This run uses the ASAP7 PDK with modified .lib files. The gates' delay, capacitance and power values were changed, so the results differ from those of the original ASAP7. The other PDK files (.lef, .gds, wire RC) are unchanged.

<file path="src/rtl/mult_div_unit_if.sv">
// Operand/result bus between execute-stage control and the mult/div unit.
// The master drives the request; the slave returns HI/LO and the busy/done handshake.
interface mult_div_unit_if;
  logic        start;
  logic [2:0]  OP;
  logic [31:0] A;
  logic [31:0] B;
  logic [31:0] HI;
  logic [31:0] LO;
  logic        busy;
  logic        done;

  modport master (output start, OP, A, B, input HI, LO, busy, done);
  modport slave  (input start, OP, A, B, output HI, LO, busy, done);
endinterface

</file>
<file path="src/rtl/mult_div_unit.sv">
// Iterative 32-bit MULT/MULTU/DIV/DIVU unit with MTHI/MTLO into architectural HI/LO.
// Define MULDIV_FAST_MULT_EN to compute MULT/MULTU with a single-cycle multiplier.
module mult_div_unit (
  input  logic            clock,
  input  logic            reset,
  mult_div_unit_if.slave  bus
);

  typedef enum logic [1:0] {IDLE, RUN, FIX} state_t;

  state_t      state, state_nxt;
  logic [4:0]  cnt;
  logic        is_div, sgn_q, sgn_r, dz;
  logic [31:0] opa, opb;
  logic [63:0] acc;
  logic [31:0] hi_q, lo_q;
  logic        done_q;

  logic signed [31:0] a_s, b_s;
  logic        start_md, start_mt, signed_op, fast_mul;
  logic [31:0] mag_a, mag_b;
  logic [63:0] fast_prod;
  logic [32:0] mul_sum;
  logic [32:0] rem_sh;
  logic [33:0] div_diff;
  logic [63:0] mul_step, div_step, prod;
  logic [31:0] res_hi, res_lo;
  logic        busy_c;

  function automatic logic [31:0] mag32(input logic signed [31:0] v, input logic sgn);
    return (sgn && v[31]) ? 32'(-v) : 32'(v);
  endfunction

  function automatic logic [31:0] neg32(input logic [31:0] v, input logic en);
    return en ? (~v + 32'd1) : v;
  endfunction

  function automatic logic [63:0] neg64(input logic [63:0] v, input logic en);
    return en ? (~v + 64'd1) : v;
  endfunction

  assign a_s       = bus.A;
  assign b_s       = bus.B;
  assign start_md  = bus.start && !bus.OP[2];
  assign start_mt  = bus.start && (bus.OP[2:1] == 2'b10);
  assign signed_op = !bus.OP[0];
  assign mag_a     = mag32(a_s, signed_op);
  assign mag_b     = mag32(b_s, signed_op);

`ifdef MULDIV_FAST_MULT_EN
  assign fast_mul  = !bus.OP[1];
  assign fast_prod = {32'd0, mag_a} * {32'd0, mag_b};
`else
  assign fast_mul  = 1'b0;
  assign fast_prod = 64'd0;
`endif

  // Shift-add multiply: multiplier sits in acc[31:0] and is consumed LSB first.
  assign mul_sum  = {1'b0, acc[63:32]} + (acc[0] ? {1'b0, opa} : 33'd0);
  assign mul_step = {mul_sum, acc[31:1]};

  // Restoring divide: remainder in acc[63:32], dividend/quotient shifting through acc[31:0].
  assign rem_sh   = acc[63:31];
  assign div_diff = {1'b0, rem_sh} - {2'b00, opb};
  assign div_step = div_diff[33] ? {rem_sh[31:0], acc[30:0], 1'b0}
                                 : {div_diff[31:0], acc[30:0], 1'b1};

  assign prod = neg64(acc, sgn_q);

  always_comb begin
    res_hi = prod[63:32];
    res_lo = prod[31:0];
    if (is_div) begin
      // Divide by zero naturally leaves |A| as remainder; only the quotient is forced.
      res_hi = neg32(acc[63:32], sgn_r);
      res_lo = dz ? 32'hFFFF_FFFF : neg32(acc[31:0], sgn_q);
    end
  end

  always_comb begin
    state_nxt = state;
    busy_c    = (state != IDLE);
    case (state)
      IDLE: if (start_md) state_nxt = fast_mul ? FIX : RUN;
      RUN:  if (cnt == 5'd31) state_nxt = FIX;
      FIX:  state_nxt = IDLE;
      default: state_nxt = IDLE;
    endcase
  end

  always_ff @(posedge clock) begin
    if (!reset) begin
      state  <= IDLE;
      cnt    <= 5'd0;
      hi_q   <= 32'd0;
      lo_q   <= 32'd0;
      done_q <= 1'b0;
    end else begin
      state  <= state_nxt;
      done_q <= (state == FIX);
      if (state == IDLE && start_md)
        cnt <= 5'd0;
      else if (state == RUN)
        cnt <= cnt + 5'd1;
      if (state == FIX) begin
        hi_q <= res_hi;
        lo_q <= res_lo;
      end else if (state == IDLE && start_mt) begin
        if (!bus.OP[0]) hi_q <= bus.A;
        else            lo_q <= bus.A;
      end
    end
  end

  always_ff @(posedge clock) begin
    case (state)
      IDLE: if (start_md) begin
        is_div <= bus.OP[1];
        opa    <= mag_a;
        opb    <= mag_b;
        sgn_q  <= signed_op && (bus.A[31] ^ bus.B[31]);
        sgn_r  <= signed_op && bus.A[31];
        dz     <= (bus.B == 32'd0);
        acc    <= fast_mul ? fast_prod : (bus.OP[1] ? {32'd0, mag_a} : {32'd0, mag_b});
      end
      RUN: acc <= is_div ? div_step : mul_step;
      default: ;
    endcase
  end

  assign bus.HI   = hi_q;
  assign bus.LO   = lo_q;
  assign bus.busy = busy_c;
  assign bus.done = done_q;

endmodule

</file>
<file path="src/flat_wrapper.sv">
// flat-port wrapper written by rule: the top's interface ports become plain ports
module mult_div_unit_flat 
  (clock, reset, bus_start, bus_OP, bus_A, bus_B, bus_HI, bus_LO, bus_busy, bus_done);
  mult_div_unit_if bus_i ();
  input  logic clock;
  input  logic reset;
  input wire logic [$bits(bus_i.start)-1:0] bus_start;
  input wire logic [$bits(bus_i.OP)-1:0] bus_OP;
  input wire logic [$bits(bus_i.A)-1:0] bus_A;
  input wire logic [$bits(bus_i.B)-1:0] bus_B;
  output wire logic [$bits(bus_i.HI)-1:0] bus_HI;
  output wire logic [$bits(bus_i.LO)-1:0] bus_LO;
  output wire logic [$bits(bus_i.busy)-1:0] bus_busy;
  output wire logic [$bits(bus_i.done)-1:0] bus_done;
  assign bus_i.start = bus_start;
  assign bus_i.OP = bus_OP;
  assign bus_i.A = bus_A;
  assign bus_i.B = bus_B;
  assign bus_HI = bus_i.HI;
  assign bus_LO = bus_i.LO;
  assign bus_busy = bus_i.busy;
  assign bus_done = bus_i.done;
  mult_div_unit u_core (.clock(clock), .reset(reset), .bus(bus_i));
endmodule
</file>
<file path="config.mk">
export PLATFORM = asap7
export DESIGN_NAME = mult_div_unit_flat
export DESIGN_NICKNAME = d
export VERILOG_FILES = /design/src/rtl/mult_div_unit_if.sv /design/src/rtl/mult_div_unit.sv /design/src/flat_wrapper.sv
export SDC_FILE = /design/constraint.sdc
export NUM_CORES = 1
export LEC_CHECK = 0
export ABC_AREA = 1
export BUFFER_PORTS_ARGS = -buffer_cell BUFx2_ASAP7_75t_R
export CORE_UTILIZATION = 57
export CORNER = WC
export CTS_CLUSTER_DIAMETER = 5
export DETAILED_ROUTE_END_ITERATION = 10
export PLACE_DENSITY_LB_ADDON = 0.2
export SLEW_MARGIN = 20
export SYNTH_ARGS = -nofsm -noshare
export SYNTH_HDL_FRONTEND = slang
export SYNTH_SLANG_ARGS = --single-unit
export WC_NLDM_LIB_FILES = /design/modified/asap7sc7p5t_AO_RVT_SS_nldm_211120.lib /design/modified/asap7sc7p5t_INVBUF_RVT_SS_nldm_220122.lib /design/modified/asap7sc7p5t_OA_RVT_SS_nldm_211120.lib /design/modified/asap7sc7p5t_SIMPLE_RVT_SS_nldm_211120.lib /design/modified/asap7sc7p5t_SEQ_RVT_SS_nldm_220123.lib
</file>
<file path="constraint.sdc">
# times in ps, capacitances in fF
create_clock -name clock -period 399 [get_ports clock]
set_clock_uncertainty 10 [all_clocks]
set_input_delay 19.95 -clock clock [delete_from_list [all_inputs] [get_ports clock]]
set_output_delay 19.95 -clock clock [all_outputs]
set_load 5 [all_outputs]
</file>
<file path="asap7_excerpts/config.mk">
# From asap7/config.mk (excerpt)
# The design's config.mk overrides what is set with ?=.
export DONT_USE_CELLS          = *x1p*_ASAP7* *xp*_ASAP7*
export DONT_USE_CELLS          += SDF* ICG*
export PLACE_DENSITY ?= 0.60
export MIN_ROUTING_LAYER       ?= M2
export MIN_CLK_ROUTING_LAYER   ?= M4
export MAX_ROUTING_LAYER       ?= M7
</file>
<file path="asap7_excerpts/tech.lef">
# From asap7/lef/asap7_tech_1x_201209.lef (excerpt)
LAYER M2
  TYPE ROUTING ;
  DIRECTION HORIZONTAL ;
  WIDTH 0.018 ;
  PITCH 0.045 0.036 ;
END M2
LAYER M3
  TYPE ROUTING ;
  DIRECTION VERTICAL ;
  PITCH 0.036 ;
  WIDTH 0.018 ;
END M3
LAYER M4
  TYPE ROUTING ;
  DIRECTION HORIZONTAL ;
  PITCH 0.048 ;
  WIDTH 0.024 ;
END M4
LAYER M5
  TYPE ROUTING ;
  DIRECTION VERTICAL ;
  PITCH 0.048 ;
  WIDTH 0.024 ;
END M5
LAYER M6
  TYPE ROUTING ;
  DIRECTION HORIZONTAL ;
  PITCH 0.064 ;
  WIDTH 0.032 ;
END M6
LAYER M7
  TYPE ROUTING ;
  DIRECTION VERTICAL ;
  PITCH 0.064 ;
  WIDTH 0.032 ;
  TYPE ROUTING ;
  DIRECTION VERTICAL ;
END M7
# From asap7/lef/asap7sc7p5t_28_R_1x_220121a.lef (excerpt)
SITE asap7sc7p5t
  CLASS CORE ;
  SIZE 0.054 BY 0.270 ;
END asap7sc7p5t
</file>
<file path="asap7_excerpts/setRC.tcl">
# From asap7/setRC.tcl (excerpt)
# kohm/um and fF/um, for estimates until the routed wires are extracted.
set_layer_rc -layer M2 -resistance 4.62311E-02 -capacitance 1.84542E-01
set_layer_rc -layer M3 -resistance 3.63251E-02 -capacitance 1.53955E-01
set_layer_rc -layer M4 -resistance 2.03083E-02 -capacitance 1.89434E-01
set_layer_rc -layer M5 -resistance 1.93005E-02 -capacitance 1.71593E-01
set_layer_rc -layer M6 -resistance 1.18619E-02 -capacitance 1.76146E-01
set_layer_rc -layer M7 -resistance 1.25311E-02 -capacitance 1.47030E-01
set_wire_rc -signal -resistance 3.23151E-02 -capacitance 1.73323E-01
set_wire_rc -clock -resistance 5.13971E-02 -capacitance 1.44549E-01
</file>
<file path="asap7_excerpts/modified/cells.lib">
/* modified .lib: these are not the original PDK's values */
/* Excerpt of the modified library that the flow read. Cells: for some kinds of gate, the type with
   the most total area after synthesis. Some cells of the worst setup path after synthesis are
   included. Some of that path's arcs have their delay table, with only the index points near the
   path's slews and loads. Of an arc's conditions, only those that set its delay on the path are
   kept. Further tables are examples, with their first few index points only. All files have the
   units and conditions of the first. Everything else is left out. */
/* /design/modified/asap7sc7p5t_AO_RVT_SS_nldm_211120.lib (modified) */
library (asap7sc7p5t_AO_RVT_SS_nldm_211120) {
  delay_model : table_lookup;
  capacitive_load_unit (1,ff);
  leakage_power_unit : "1pW";
  time_unit : "1ps";
  voltage_unit : "1V";
  nom_voltage : 0.63;
  lu_table_template (delay_template_7x7_x1) {
    variable_1 : input_net_transition;
    variable_2 : total_output_net_capacitance;
  }
  power_lut_template (power_template_7x7_x1) {
    variable_1 : input_transition_time;
    variable_2 : total_output_net_capacitance;
  }
  cell (AOI21x1_ASAP7_75t_R) {
    area : 0.11664;
    leakage_power () {
      value : 1971.56;
    }
    pin (Y) {
      direction : output;
      function : "(!A1 * !B) + (!A2 * !B)";
      timing () {
        related_pin : "A1";
        timing_sense : negative_unate;
        timing_type : combinational;
        cell_rise (delay_template_7x7_x1) {
          index_1 ("10, 20");
          index_2 ("0.36, 0.72");
          values ( \
            "9.26338, 10.9966", \
            "10.8384, 12.6563" \
          );
        }
      }
      timing () {
        related_pin : "A2";
        timing_sense : negative_unate;
        timing_type : combinational;
        cell_fall (delay_template_7x7_x1) {
          index_1 ("10, 20, 40, 80");
          index_2 ("0.72, 1.44");
          values ( \
            "8.50731, 10.7584", \
            "10.295, 12.6229", \
            "13.0477, 15.7787", \
            "17.0946, 20.5993" \
          );
        }
      }
      internal_power () {
        related_pin : "B";
        when : "(!A1 * !A2)";
        rise_power (power_template_7x7_x1) {
          index_1 ("5, 10");
          index_2 ("0.36, 0.72, 1.44");
          values ( \
            "0.268874, 0.272166, 0.275369", \
            "0.26424, 0.265986, 0.270518" \
          );
        }
      }
    }
    pin (A1) {
      direction : input;
      capacitance : 0.916211;
    }
    pin (A2) {
      direction : input;
      capacitance : 0.787963;
    }
    pin (B) {
      direction : input;
      capacitance : 0.949051;
    }
  }
}
/* /design/modified/asap7sc7p5t_INVBUF_RVT_SS_nldm_220122.lib (modified) */
library (asap7sc7p5t_INVBUF_RVT_SS_nldm_211120) {
  lu_table_template (delay_template_7x7_x1) {
    variable_1 : input_net_transition;
    variable_2 : total_output_net_capacitance;
  }
  cell (BUFx2_ASAP7_75t_R) {
    area : 0.0729;
    leakage_power () {
      value : 2395.09;
    }
    pin (Y) {
      direction : output;
      function : "A";
    }
    pin (A) {
      direction : input;
      capacitance : 0.6078;
    }
  }
  cell (BUFx6f_ASAP7_75t_R) {
    area : 0.1458;
    pin (Y) {
      direction : output;
      function : "A";
      timing () {
        related_pin : "A";
        timing_sense : positive_unate;
        timing_type : combinational;
        cell_fall (delay_template_7x7_x1) {
          index_1 ("10, 20, 40, 80");
          index_2 ("5.76, 11.52");
          values ( \
            "23.4873, 28.066", \
            "26.3979, 31.0272", \
            "32.0589, 36.664", \
            "40.5771, 45.457" \
          );
        }
      }
    }
    pin (A) {
      direction : input;
      capacitance : 1.34309;
    }
  }
  cell (INVx1_ASAP7_75t_R) {
    area : 0.04374;
    leakage_power () {
      value : 940.52;
    }
    pin (Y) {
      direction : output;
      function : "!A";
    }
    pin (A) {
      direction : input;
      capacitance : 0.567191;
    }
  }
  cell (INVx4_ASAP7_75t_R) {
    area : 0.08748;
    pin (Y) {
      direction : output;
      function : "!A";
      timing () {
        related_pin : "A";
        timing_sense : negative_unate;
        timing_type : combinational;
        cell_rise (delay_template_7x7_x1) {
          index_1 ("10, 20");
          index_2 ("5.76, 11.52");
          values ( \
            "9.16667, 14.573", \
            "11.3, 16.6981" \
          );
        }
      }
    }
    pin (A) {
      direction : input;
      capacitance : 2.12752;
    }
  }
}
/* /design/modified/asap7sc7p5t_OA_RVT_SS_nldm_211120.lib (modified) */
library (asap7sc7p5t_OA_RVT_SS_nldm_211120) {
  lu_table_template (delay_template_7x7_x1) {
    variable_1 : input_net_transition;
    variable_2 : total_output_net_capacitance;
  }
  cell (OA21x2_ASAP7_75t_R) {
    area : 0.10206;
    leakage_power () {
      value : 5565.37;
    }
    pin (Y) {
      direction : output;
      function : "(A1 * B) + (A2 * B)";
      timing () {
        related_pin : "A1";
        timing_sense : positive_unate;
        timing_type : combinational;
        cell_rise (delay_template_7x7_x1) {
          index_1 ("5, 10");
          index_2 ("1.44, 2.88");
          values ( \
            "26.8756, 32.0396", \
            "28.2383, 33.4094" \
          );
        }
      }
    }
    pin (A1) {
      direction : input;
      capacitance : 0.620736;
    }
    pin (A2) {
      direction : input;
      capacitance : 0.656938;
    }
    pin (B) {
      direction : input;
      capacitance : 0.643246;
    }
  }
}
/* /design/modified/asap7sc7p5t_SIMPLE_RVT_SS_nldm_211120.lib (modified) */
library (asap7sc7p5t_SIMPLE_RVT_SS_nldm_211120) {
  lu_table_template (delay_template_7x7_x1) {
    variable_1 : input_net_transition;
    variable_2 : total_output_net_capacitance;
  }
  power_lut_template (power_template_7x7_x1) {
    variable_1 : input_transition_time;
    variable_2 : total_output_net_capacitance;
  }
  cell (AND2x2_ASAP7_75t_R) {
    area : 0.08748;
    leakage_power () {
      value : 4200.74;
    }
    pin (Y) {
      direction : output;
      function : "(A * B)";
      timing () {
        related_pin : "A";
        timing_sense : positive_unate;
        timing_type : combinational;
        cell_rise (delay_template_7x7_x1) {
          index_1 ("5, 10");
          index_2 ("1.44, 2.88, 5.76");
          values ( \
            "19.5488, 23.4686, 30.3724", \
            "20.5339, 24.4517, 31.3604" \
          );
        }
      }
    }
    pin (A) {
      direction : input;
      capacitance : 0.563845;
    }
    pin (B) {
      direction : input;
      capacitance : 0.617889;
    }
  }
  cell (FAx1_ASAP7_75t_R) {
    area : 0.20412;
    leakage_power () {
      value : 3765.03;
    }
    pin (CON) {
      direction : output;
      function : "(!A * !B) + (!A * !CI) + (!B * !CI)";
      timing () {
        related_pin : "B";
        timing_sense : negative_unate;
        timing_type : combinational;
        when : "(!A * CI)";
        cell_rise (delay_template_7x7_x1) {
          index_1 ("10, 20, 40");
          index_2 ("1.44, 2.88, 5.76, 11.52");
          values ( \
            "35.7924, 51.5878, 82.7817, 144.856", \
            "38.1161, 54.2151, 85.3434, 147.525", \
            "43.2094, 59.0832, 90.3958, 152.633" \
          );
        }
      }
    }
    pin (SN) {
      direction : output;
      function : "(A * B * !CI) + (A * !B * CI) + (!A * B * CI) + (!A * !B * !CI)";
    }
    pin (A) {
      direction : input;
      capacitance : 2.06815;
    }
    pin (B) {
      direction : input;
      capacitance : 2.26292;
    }
    pin (CI) {
      direction : input;
      capacitance : 1.7172;
    }
  }
  cell (NAND2x1_ASAP7_75t_R) {
    area : 0.08748;
    leakage_power () {
      value : 1733.83;
    }
    pin (Y) {
      direction : output;
      function : "(!A) + (!B)";
      internal_power () {
        related_pin : "B";
        rise_power (power_template_7x7_x1) {
          index_1 ("5, 10, 20");
          index_2 ("0.72, 1.44");
          values ( \
            "0.147092, 0.151693", \
            "0.141051, 0.146812", \
            "0.13636, 0.139468" \
          );
        }
      }
    }
    pin (A) {
      direction : input;
      capacitance : 1.15612;
    }
    pin (B) {
      direction : input;
      capacitance : 1.15556;
    }
  }
  cell (NAND3x1_ASAP7_75t_R) {
    area : 0.16038;
    pin (Y) {
      direction : output;
      function : "(!A) + (!B) + (!C)";
      timing () {
        related_pin : "B";
        timing_sense : negative_unate;
        timing_type : combinational;
        cell_fall (delay_template_7x7_x1) {
          index_1 ("40, 80");
          index_2 ("0.72, 1.44, 2.88");
          values ( \
            "12.5336, 15.0897, 19.6179", \
            "15.5134, 18.8864, 24.5262" \
          );
        }
      }
    }
    pin (A) {
      direction : input;
      capacitance : 1.50663;
    }
    pin (B) {
      direction : input;
      capacitance : 1.46389;
    }
    pin (C) {
      direction : input;
      capacitance : 1.3991;
    }
  }
  cell (NOR2x1_ASAP7_75t_R) {
    area : 0.08748;
    leakage_power () {
      value : 2042.32;
    }
    pin (Y) {
      direction : output;
      function : "(!A * !B)";
      timing () {
        related_pin : "A";
        timing_sense : negative_unate;
        timing_type : combinational;
        cell_rise (delay_template_7x7_x1) {
          index_1 ("5, 10");
          index_2 ("0.72, 1.44");
          values ( \
            "12.6897, 16.9213", \
            "14.1749, 18.4379" \
          );
        }
      }
    }
    pin (A) {
      direction : input;
      capacitance : 1.09064;
    }
    pin (B) {
      direction : input;
      capacitance : 1.10856;
    }
  }
  cell (OR3x1_ASAP7_75t_R) {
    area : 0.08748;
    leakage_power () {
      value : 1802.61;
    }
    pin (Y) {
      direction : output;
      function : "(A) + (B) + (C)";
      timing () {
        related_pin : "A";
        timing_sense : positive_unate;
        timing_type : combinational;
        cell_rise (delay_template_7x7_x1) {
          index_1 ("5, 10");
          index_2 ("0.72, 1.44, 2.88");
          values ( \
            "20.9834, 26.2992, 36.4855", \
            "22.8856, 28.2276, 38.4618" \
          );
        }
      }
    }
    pin (A) {
      direction : input;
      capacitance : 0.494261;
    }
    pin (B) {
      direction : input;
      capacitance : 0.459813;
    }
    pin (C) {
      direction : input;
      capacitance : 0.460282;
    }
  }
  cell (XOR2x2_ASAP7_75t_R) {
    area : 0.16038;
    leakage_power () {
      value : 5529.77;
    }
    pin (Y) {
      direction : output;
      function : "(A * !B) + (!A * B)";
      timing () {
        related_pin : "A";
        timing_sense : positive_unate;
        timing_type : combinational;
        when : "!B";
        cell_rise (delay_template_7x7_x1) {
          index_1 ("5, 10");
          index_2 ("1.44, 2.88");
          values ( \
            "19.7619, 23.4146", \
            "20.6333, 24.2782" \
          );
        }
      }
    }
    pin (A) {
      direction : input;
      capacitance : 0.762529;
    }
    pin (B) {
      direction : input;
      capacitance : 0.81104;
    }
  }
}
/* /design/modified/asap7sc7p5t_SEQ_RVT_SS_nldm_220123.lib (modified) */
library (asap7sc7p5t_SEQ_RVT_SS_nldm_220123) {
  lu_table_template (delay_template_7x7) {
    variable_1 : input_net_transition;
    variable_2 : total_output_net_capacitance;
  }
  power_lut_template (passive_power_template_7x1) {
    variable_1 : input_transition_time;
  }
  cell (DFFHQNx1_ASAP7_75t_R) {
    area : 0.2916;
    leakage_power () {
      value : 3620.48;
    }
    pin (QN) {
      direction : output;
      function : "IQN";
      timing () {
        related_pin : "CLK";
        timing_sense : non_unate;
        timing_type : rising_edge;
        cell_fall (delay_template_7x7) {
          index_1 ("5, 10");
          index_2 ("0.72, 1.44");
          values ( \
            "66.1856, 74.1614", \
            "67.926, 75.8977" \
          );
        }
      }
    }
    pin (CLK) {
      direction : input;
      capacitance : 0.464504;
      internal_power () {
        when : "(!D * !QN)";
        fall_power (passive_power_template_7x1) {
          index_1 ("5, 10, 20");
          values ( \
            "0.812344, 0.808558, 0.801184" \
          );
        }
      }
    }
    pin (D) {
      direction : input;
      capacitance : 0.545715;
    }
    ff (IQN,IQNN) {
      clocked_on : "CLK";
      next_state : "!D";
    }
  }
}
</file>
# results with the modified .lib
Word level (Yosys, flattened, before mapping) --
Index checks and enable logic that the tools add are counted.
Operators by class: $add $sub $neg 8, muxes and demuxes 23, reduce and logical (&&, ||, !) cells 21, bitwise operators 5, equality and inequality tests 7
Operators by type and width (count):
- 32-bit two-way mux | 15
- 64-bit two-way mux | 4
- 64-bit one-hot mux with 2 select lines | 1
- 32-bit by 1-bit adder with 32-bit output (second input constant) | 2
- 64-bit by 1-bit adder with 64-bit output (second input constant) | 1
- 32-bit negator | 2
- 32-bit NOT | 2
- 64-bit NOT | 1
- 33-bit by 32-bit subtractor with 34-bit output | 1
- 32-bit by 33-bit adder with 33-bit output | 1
- 32-bit zero test | 1
- 2-bit AND reduction | 5
- 2-bit nonzero test | 4
- 1-bit logical AND | 7
- 2-bit by 1-bit != test with 1-bit output (second input constant) | 3
- 5-bit by 1-bit adder with 5-bit output (second input constant) | 1
- 5-bit equality test (second input constant) | 1
- 2-bit equality test (second input constant) | 2
- 2-bit two-way mux | 2
- 2-bit one-hot mux with 2 select lines | 1
- 2-bit by 1-bit equality test with 1-bit output (second input constant) | 1
- 1-bit zero test | 2
- 2-bit zero test | 1
- 2-bit OR reduction | 1
- other kinds (2) | 2
Word-level totals: logic and storage cells 76, bits of input ports 70, register bits 204, output and inout bits 66

Depth between registers and ports, before layout --
depth after elaboration 6, mapped depth 20, gate-level depth less buffers 18

Least setup slack after synthesis --
Ideal clock, no wire load.
path kind register -> register, start point reg u_core.acc[0], end point reg u_core.acc[61], library setup time 26.7 ps, buffers on the path 2, clock period less this slack 453.4 ps, data required time 362.3 ps, slack -54.4 ps, stages on the path, launching flop included 20, data arrival time 416.7 ps, cells stage by stage DFFHQNx1 > BUFx6f > INVx4 > BUFx3 > NAND3x1 > FAx1 > NAND2x1 > AOI21x1 > AOI21x1 > INVx1 > NAND2x1 > AOI21x1 > INVx1 > AOI21x1 > INVx1 > NAND2x1 > NAND2x1 > AOI21x1 > INVx1 > NAND2x1
On the way: longest elaborated chain between the ends 4
Ends and longest elaborated chain:
- from (decl) | line mult_div_unit.sv:15 | logic [63:0] acc;
- from (signal assigned) | line mult_div_unit.sv:124 | acc <= fast_mul ? fast_prod : (bus.OP[1] ? {32'd0, mag_a} : {32'd0, mag_b});
- from (signal assigned) | line mult_div_unit.sv:126 | RUN: acc <= is_div ? div_step : mul_step;
- 32-bit two-way mux | line mult_div_unit.sv:59 | assign mul_sum = {1'b0, acc[63:32]} + (acc[0] ? {1'b0, opa} : 33'd0);
- 32-bit by 33-bit adder with 33-bit output | line mult_div_unit.sv:59
- 64-bit two-way mux | line mult_div_unit.sv:126
- 64-bit one-hot mux with 2 select lines | line mult_div_unit.sv:116 | case (state)
No other way between the ends. A chain may end at the register's enable or synchronous reset.

Worst setup path in the final report --
Ends and elaborated chain as after synthesis.

Use of the excerpt's cells after synthesis --
Instances and area:
- DFFHQNx1 | count 204, area of all instances 59.486 um^2
- AOI21x1 | count 430, area of all instances 50.155 um^2
- NAND2x1 | count 327, area of all instances 28.606 um^2
- INVx1 | count 586, area of all instances 25.632 um^2
- AND2x2 | count 262, area of all instances 22.920 um^2
- XOR2x2 | count 138, area of all instances 22.132 um^2
- NOR2x1 | count 195, area of all instances 17.059 um^2
- OA21x2 | count 160, area of all instances 16.330 um^2
- NAND3x1 | count 61, area of all instances 9.783 um^2
- BUFx2 | count 112, area of all instances 8.165 um^2
- OR3x1 | count 42, area of all instances 3.674 um^2
- BUFx6f | count 15, area of all instances 2.187 um^2
- FAx1 | count 2, area of all instances 0.408 um^2
- INVx4 | count 1, area of all instances 0.087 um^2
- types not in the excerpt (25) | count 524, area of all instances 55.943 um^2
- total | count 3059, area of all instances 322.568 um^2

Slew, load and delay along the worst setup path after synthesis --
Ideal clock, no wire load.
Start of the path: path kind register -> register, clock arrival at the launching flip-flop 0.0 ps
Arcs:
- DFFHQNx1 | arc CLK->QN, edges rise->fall, slew at the input 0.0 ps, load capacitance 1.34 fF, arc delay 71.3 ps, output arrival 71.3 ps
- BUFx6f | arc A->Y, edges fall->fall, slew at the input 37.2 ps, load capacitance 9.64 fF, arc delay 34.4 ps, output arrival 105.7 ps
- INVx4 | arc A->Y, edges fall->rise, slew at the input 19.5 ps, load capacitance 7.94 fF, arc delay 13.2 ps, output arrival 119.0 ps
- BUFx3 | arc A->Y, edges rise->rise, slew at the input 18.8 ps, load capacitance 11.87 fF, arc delay 41.4 ps, output arrival 160.4 ps
- NAND3x1 | arc B->Y, edges rise->fall, slew at the input 50.7 ps, load capacitance 2.83 fF, arc delay 20.8 ps, output arrival 181.1 ps
- FAx1 | arc B->CON, edges fall->rise, slew at the input 24.5 ps, load capacitance 3.37 fF, arc delay 60.6 ps, output arrival 241.7 ps
- NAND2x1 | arc A->Y, edges rise->fall, slew at the input 111.4 ps, load capacitance 0.79 fF, arc delay 16.7 ps, output arrival 258.4 ps
- AOI21x1 | arc A2->Y, edges fall->rise, slew at the input 16.3 ps, load capacitance 2.65 fF, arc delay 21.2 ps, output arrival 279.6 ps
- AOI21x1 | arc A2->Y, edges rise->fall, slew at the input 34.4 ps, load capacitance 1.19 fF, arc delay 14.0 ps, output arrival 293.5 ps
- INVx1 | arc A->Y, edges fall->rise, slew at the input 16.8 ps, load capacitance 2.60 fF, arc delay 15.3 ps, output arrival 308.8 ps
- NAND2x1 | arc B->Y, edges rise->fall, slew at the input 23.9 ps, load capacitance 2.03 fF, arc delay 13.5 ps, output arrival 322.3 ps
- AOI21x1 | arc A1->Y, edges fall->rise, slew at the input 16.6 ps, load capacitance 0.57 fF, arc delay 11.3 ps, output arrival 333.7 ps
- INVx1 | arc A->Y, edges rise->fall, slew at the input 14.5 ps, load capacitance 2.19 fF, arc delay 10.9 ps, output arrival 344.6 ps
- AOI21x1 | arc A2->Y, edges fall->rise, slew at the input 14.5 ps, load capacitance 1.36 fF, arc delay 15.0 ps, output arrival 359.6 ps
- INVx1 | arc A->Y, edges rise->fall, slew at the input 21.5 ps, load capacitance 1.16 fF, arc delay 9.4 ps, output arrival 369.0 ps
- NAND2x1 | arc B->Y, edges fall->rise, slew at the input 9.8 ps, load capacitance 1.16 fF, arc delay 10.8 ps, output arrival 379.8 ps
- NAND2x1 | arc A->Y, edges rise->fall, slew at the input 17.2 ps, load capacitance 0.79 fF, arc delay 9.1 ps, output arrival 388.9 ps
- AOI21x1 | arc A2->Y, edges fall->rise, slew at the input 10.0 ps, load capacitance 0.57 fF, arc delay 10.7 ps, output arrival 399.6 ps
- INVx1 | arc A->Y, edges rise->fall, slew at the input 19.6 ps, load capacitance 1.16 fF, arc delay 9.0 ps, output arrival 408.6 ps
- NAND2x1 | arc B->Y, edges fall->rise, slew at the input 9.5 ps, load capacitance 0.55 fF, arc delay 8.1 ps, output arrival 416.7 ps
At the end point: data arrival time 416.7 ps, data required time 362.3 ps, slack -54.4 ps

# results with the modified .lib
==> flow_summary.yaml <==
synthesis:
  netlist_top_cells_area: "DFFHQNx1 18%, AOI21x1 16%, NAND2x1 8.9%"
  synth_nets: 3131
  synth.ff_latch_count: 204
  syn_inst: 3059
  yosys_warnings: 1
  synth-seq-area-share: 0.1844
  avgSynthCellArea_sq_um: 0.1054
  synth_flop_cell: "DFFHQNx1"
  synth_top_area_cell: "DFFHQNx1"
  post-synth-top-count-cell: "INVx1"
  synth_common_cells: "586 x INVx1, 430 x AOI21x1, 327 x NAND2x1"
  synth_top_area_share: 0.1844
  synth.distinct_cells: 39
  synth_async_sr_flop_share: 0
  syn_area_sq_um: 322.6
worst_setup_path:
  rr_worst_depth: 19
  worstPathRequired_ps: 471
  critPathKind: "reg -> reg"
  start_kind: "flip-flop"
  cp-end-kind: "flip-flop"
  worstPathMaxFanout: 3
  reg2reg_from: "u_core.acc[0]$_DFFE_PP_"
  reg2reg_to: "u_core.acc[61]$_SDFFCE_PN0P_"
  reg2reg_slack_ps: -46
  crit_arrival_ps: 517
outcome:
  outcome: "finished with violations"
  violations: "negative setup slack"
timing:
  min_period_ps: 445.3
  maxSlewViolCount: 0
  rsz0062_at_grt: "true"
  slew_headroom: 0.2306
  tightestPinTransition_ps: 246.2
  hold_violations: 0
  whs_ps: 5.278
  fin_crit_sh: 1.116
  fmax_ghz: 2.246
  fin_ws_ps: -46.31
  setup_viol: 90
  tns_ps: -2436
power:
  vdd_ir_drop_max_uv: 5479
  p_per_area_nw_per_um2: 13320
  p_leak_nw: 7326
  power.total_mw: 5.300
layout:
  area_growth_pct: 23.32
  diodes: 0
  nets: 3824
  utilization: 0.7127
  drive_above_1_share: 0.4113
global_route:
  grt_pass1_wl_microns: 14340
  grt_util_all_layers: 0.1718
  grt_pass1_vias: 26310
  grt_max_degree: 63
  gr-total-overflow: 0
drt:
  wl_microns: 9716
  antenna_left: 0
  drc_errors: 0
  initialDrtViolationCount: 566
  wl_per_cell_microns: 2.459
  via_per_inst: 7.350
  drt_pass1_iterations: 4
  num_vias: 29050
floorplan:
  num_rows: 87
  io_pins: 136
  dieArea_sq_um: 665.0
  start_util: 0.5780
  die_h_microns: 25.79
  die_w_microns: 25.79
  core_area_sq_um: 558.1
clock_tree:
  insertion_delay_ps: 115
  cts_tree: "done"
  htree_levels: 2
  path_clk_slew_ps: 17
  cts.sink_count: 204
  cts_inserted_buffers: 35
  clockBufferDepth: 3
  cts-root-buf: "BUFx8"
min_path:
  hold_path_class: "in -> reg"
  holdPathEnd: "u_core.acc[28]$_DFFE_PP_"
  hold_depth: 10
  hold_path.startpoint: "bus_A[28]"
place:
  dp_hpwl_microns: 7644
  place_ws_ps: -38.87
  port_buffers: 135
  routabilityCongestion: 0.6598
job:
  drv_cap: 0
==> stage by stage <==
step / cell area, sq um / std cells
floorplan: 323.0 / 3059
global placement: 354.7 / 3592
detailed placement: 354.7 / 3592
CTS: 395.2 / 3937
global route: 397.8 / 3952
finish: 397.8 / 3952
==> kinds of logic (layout without fill, tap and decap cells) <==
family	count (synthesis)	after routing	share of synthesized area
simple gates	1016	1016	0.2918
buf+inv	751	1470	0.1229
xor+xnor	191	191	0.09551
flops	204	204	0.1844
fa+ha+maj	2	2	0.001266
compound gates	895	895	0.3041
==> what timing repair did <==
| item | 4_1_cts | 5_1_grt |
|---|---|---|
| gates resized for setup | 100 | 39 |
| hold buffers | 249 | 0 |
| pin swaps | 50 | 46 |
| endpoints found under the setup margin | 81 | 77 |
| hold endpoints to repair | 166 | 0 |
| setup buffers | 30 | 18 |
| gates cloned | 3 | 1 |
==> worst max-delay path, stage by stage, from the launching register on <==
cell,delay [ps]
DFFHQNx1,80
BUFx3,36
BUFx6f,25
NOR2x2,15
INVx2,11
FAx1,42
NAND2x1,16
AOI21x1,23
AOI21x1,19
INVx2,13
NAND2x2,10
AOI21x1,17
INVx2,10
AOI21x1,16
INVx1,10
NAND2x1,11
NAND2x1,10
AOI21x1,11
INVx1,13
NAND2x1,10
==> final cells by class <==
cell class                      instances  area, sq um
Fill cell                            2900        160.3
Clock buffer                           39        11.26
Inverter                              602        26.96
Tap cell                              174        5.074
Timing Repair inverter                  1      0.05832
Timing Repair Buffer                  804        63.89
Multi-Input combinational cell       2104        226.9
Clock inverter                         24        4.155
Sequential cell                       204        59.54
==> per-layer routing <==
layer / vias up / track usage / wire length, microns
M1: 11060 / - / -
M2: 15450 / 0.3680 / 3169
M3: 2196 / 0.3701 / 4909
M4: 313 / 0.04944 / 1257
M5: 20 / 0.04227 / 359
M6: 8 / 0 / 14
M7: - / 0 / 6
==> cells in the final DEF (no fill, tap or decap), types with 5 or more instances in the layout <==
cell / count
BUFx8: 7
DFFHQNx1: 201
NOR2x2: 7
BUFx2: 706
XNOR2x2: 41
INVx6: 5
NAND2x1: 311
AND2x4: 18
AND4x1: 42
OAI21x1: 31
INVx8: 5
BUFx16f: 30
AO31x2: 6
AND2x2: 244
NAND3x1: 57
AOI21x1: 430
NOR2x1: 188
AOI22x1: 30
AO21x1: 212
BUFx12f: 9
OR3x1: 42
XOR2x2: 138
INVx1: 570
INVx2: 31
BUFx10: 6
AO32x1: 9
XNOR2x1: 12
OA21x2: 160
BUFx3: 52
AOI211x1: 7
NAND2x2: 16
AND3x1: 70
BUFx6f: 29
==> flip-flops by register name (all words and copies together) (netlist names) <==
signal	cells
u_core.acc	64
u_core.bus.HI	32
u_core.bus.LO	32
u_core.opa	32
u_core.opb	32
u_core.cnt	5
u_core.state	2
u_core.bus.done	1
u_core.dz	1
u_core.is_div	1
u_core.sgn_q	1
u_core.sgn_r	1
==> power breakdown <==
group | switching (mW) | internal, mW | leakage [nW]
Clock | 0.326 | 0.748 | 385
Sequential | 0.0952 | 1.10 | 673
Combinational | 1.33 | 1.69 | 6270
==> how the worst max path moves through the flow <==
stage / startpoint / to / slack [ps] / cells past startpoint
CTS: u_core.acc[0]$_DFFE_PP_ / u_core.acc[54]$_SDFFCE_PN0P_ / -31 / 17
finish: u_core.acc[0]$_DFFE_PP_ / u_core.acc[61]$_SDFFCE_PN0P_ / -46 / 19
detailed placement: u_core.acc[0]$_DFFE_PP_ / u_core.acc[61]$_SDFFCE_PN0P_ / -39 / 18
floorplan: u_core.acc[39]$_SDFFCE_PN0P_ / u_core.acc[43]$_SDFFCE_PN0P_ / -40 / 16
global placement: u_core.acc[0]$_DFFE_PP_ / u_core.acc[61]$_SDFFCE_PN0P_ / -36 / 18
global route: u_core.acc[0]$_DFFE_PP_ / u_core.acc[61]$_SDFFCE_PN0P_ / -60 / 19
Power figures use the tool's default switching activity.
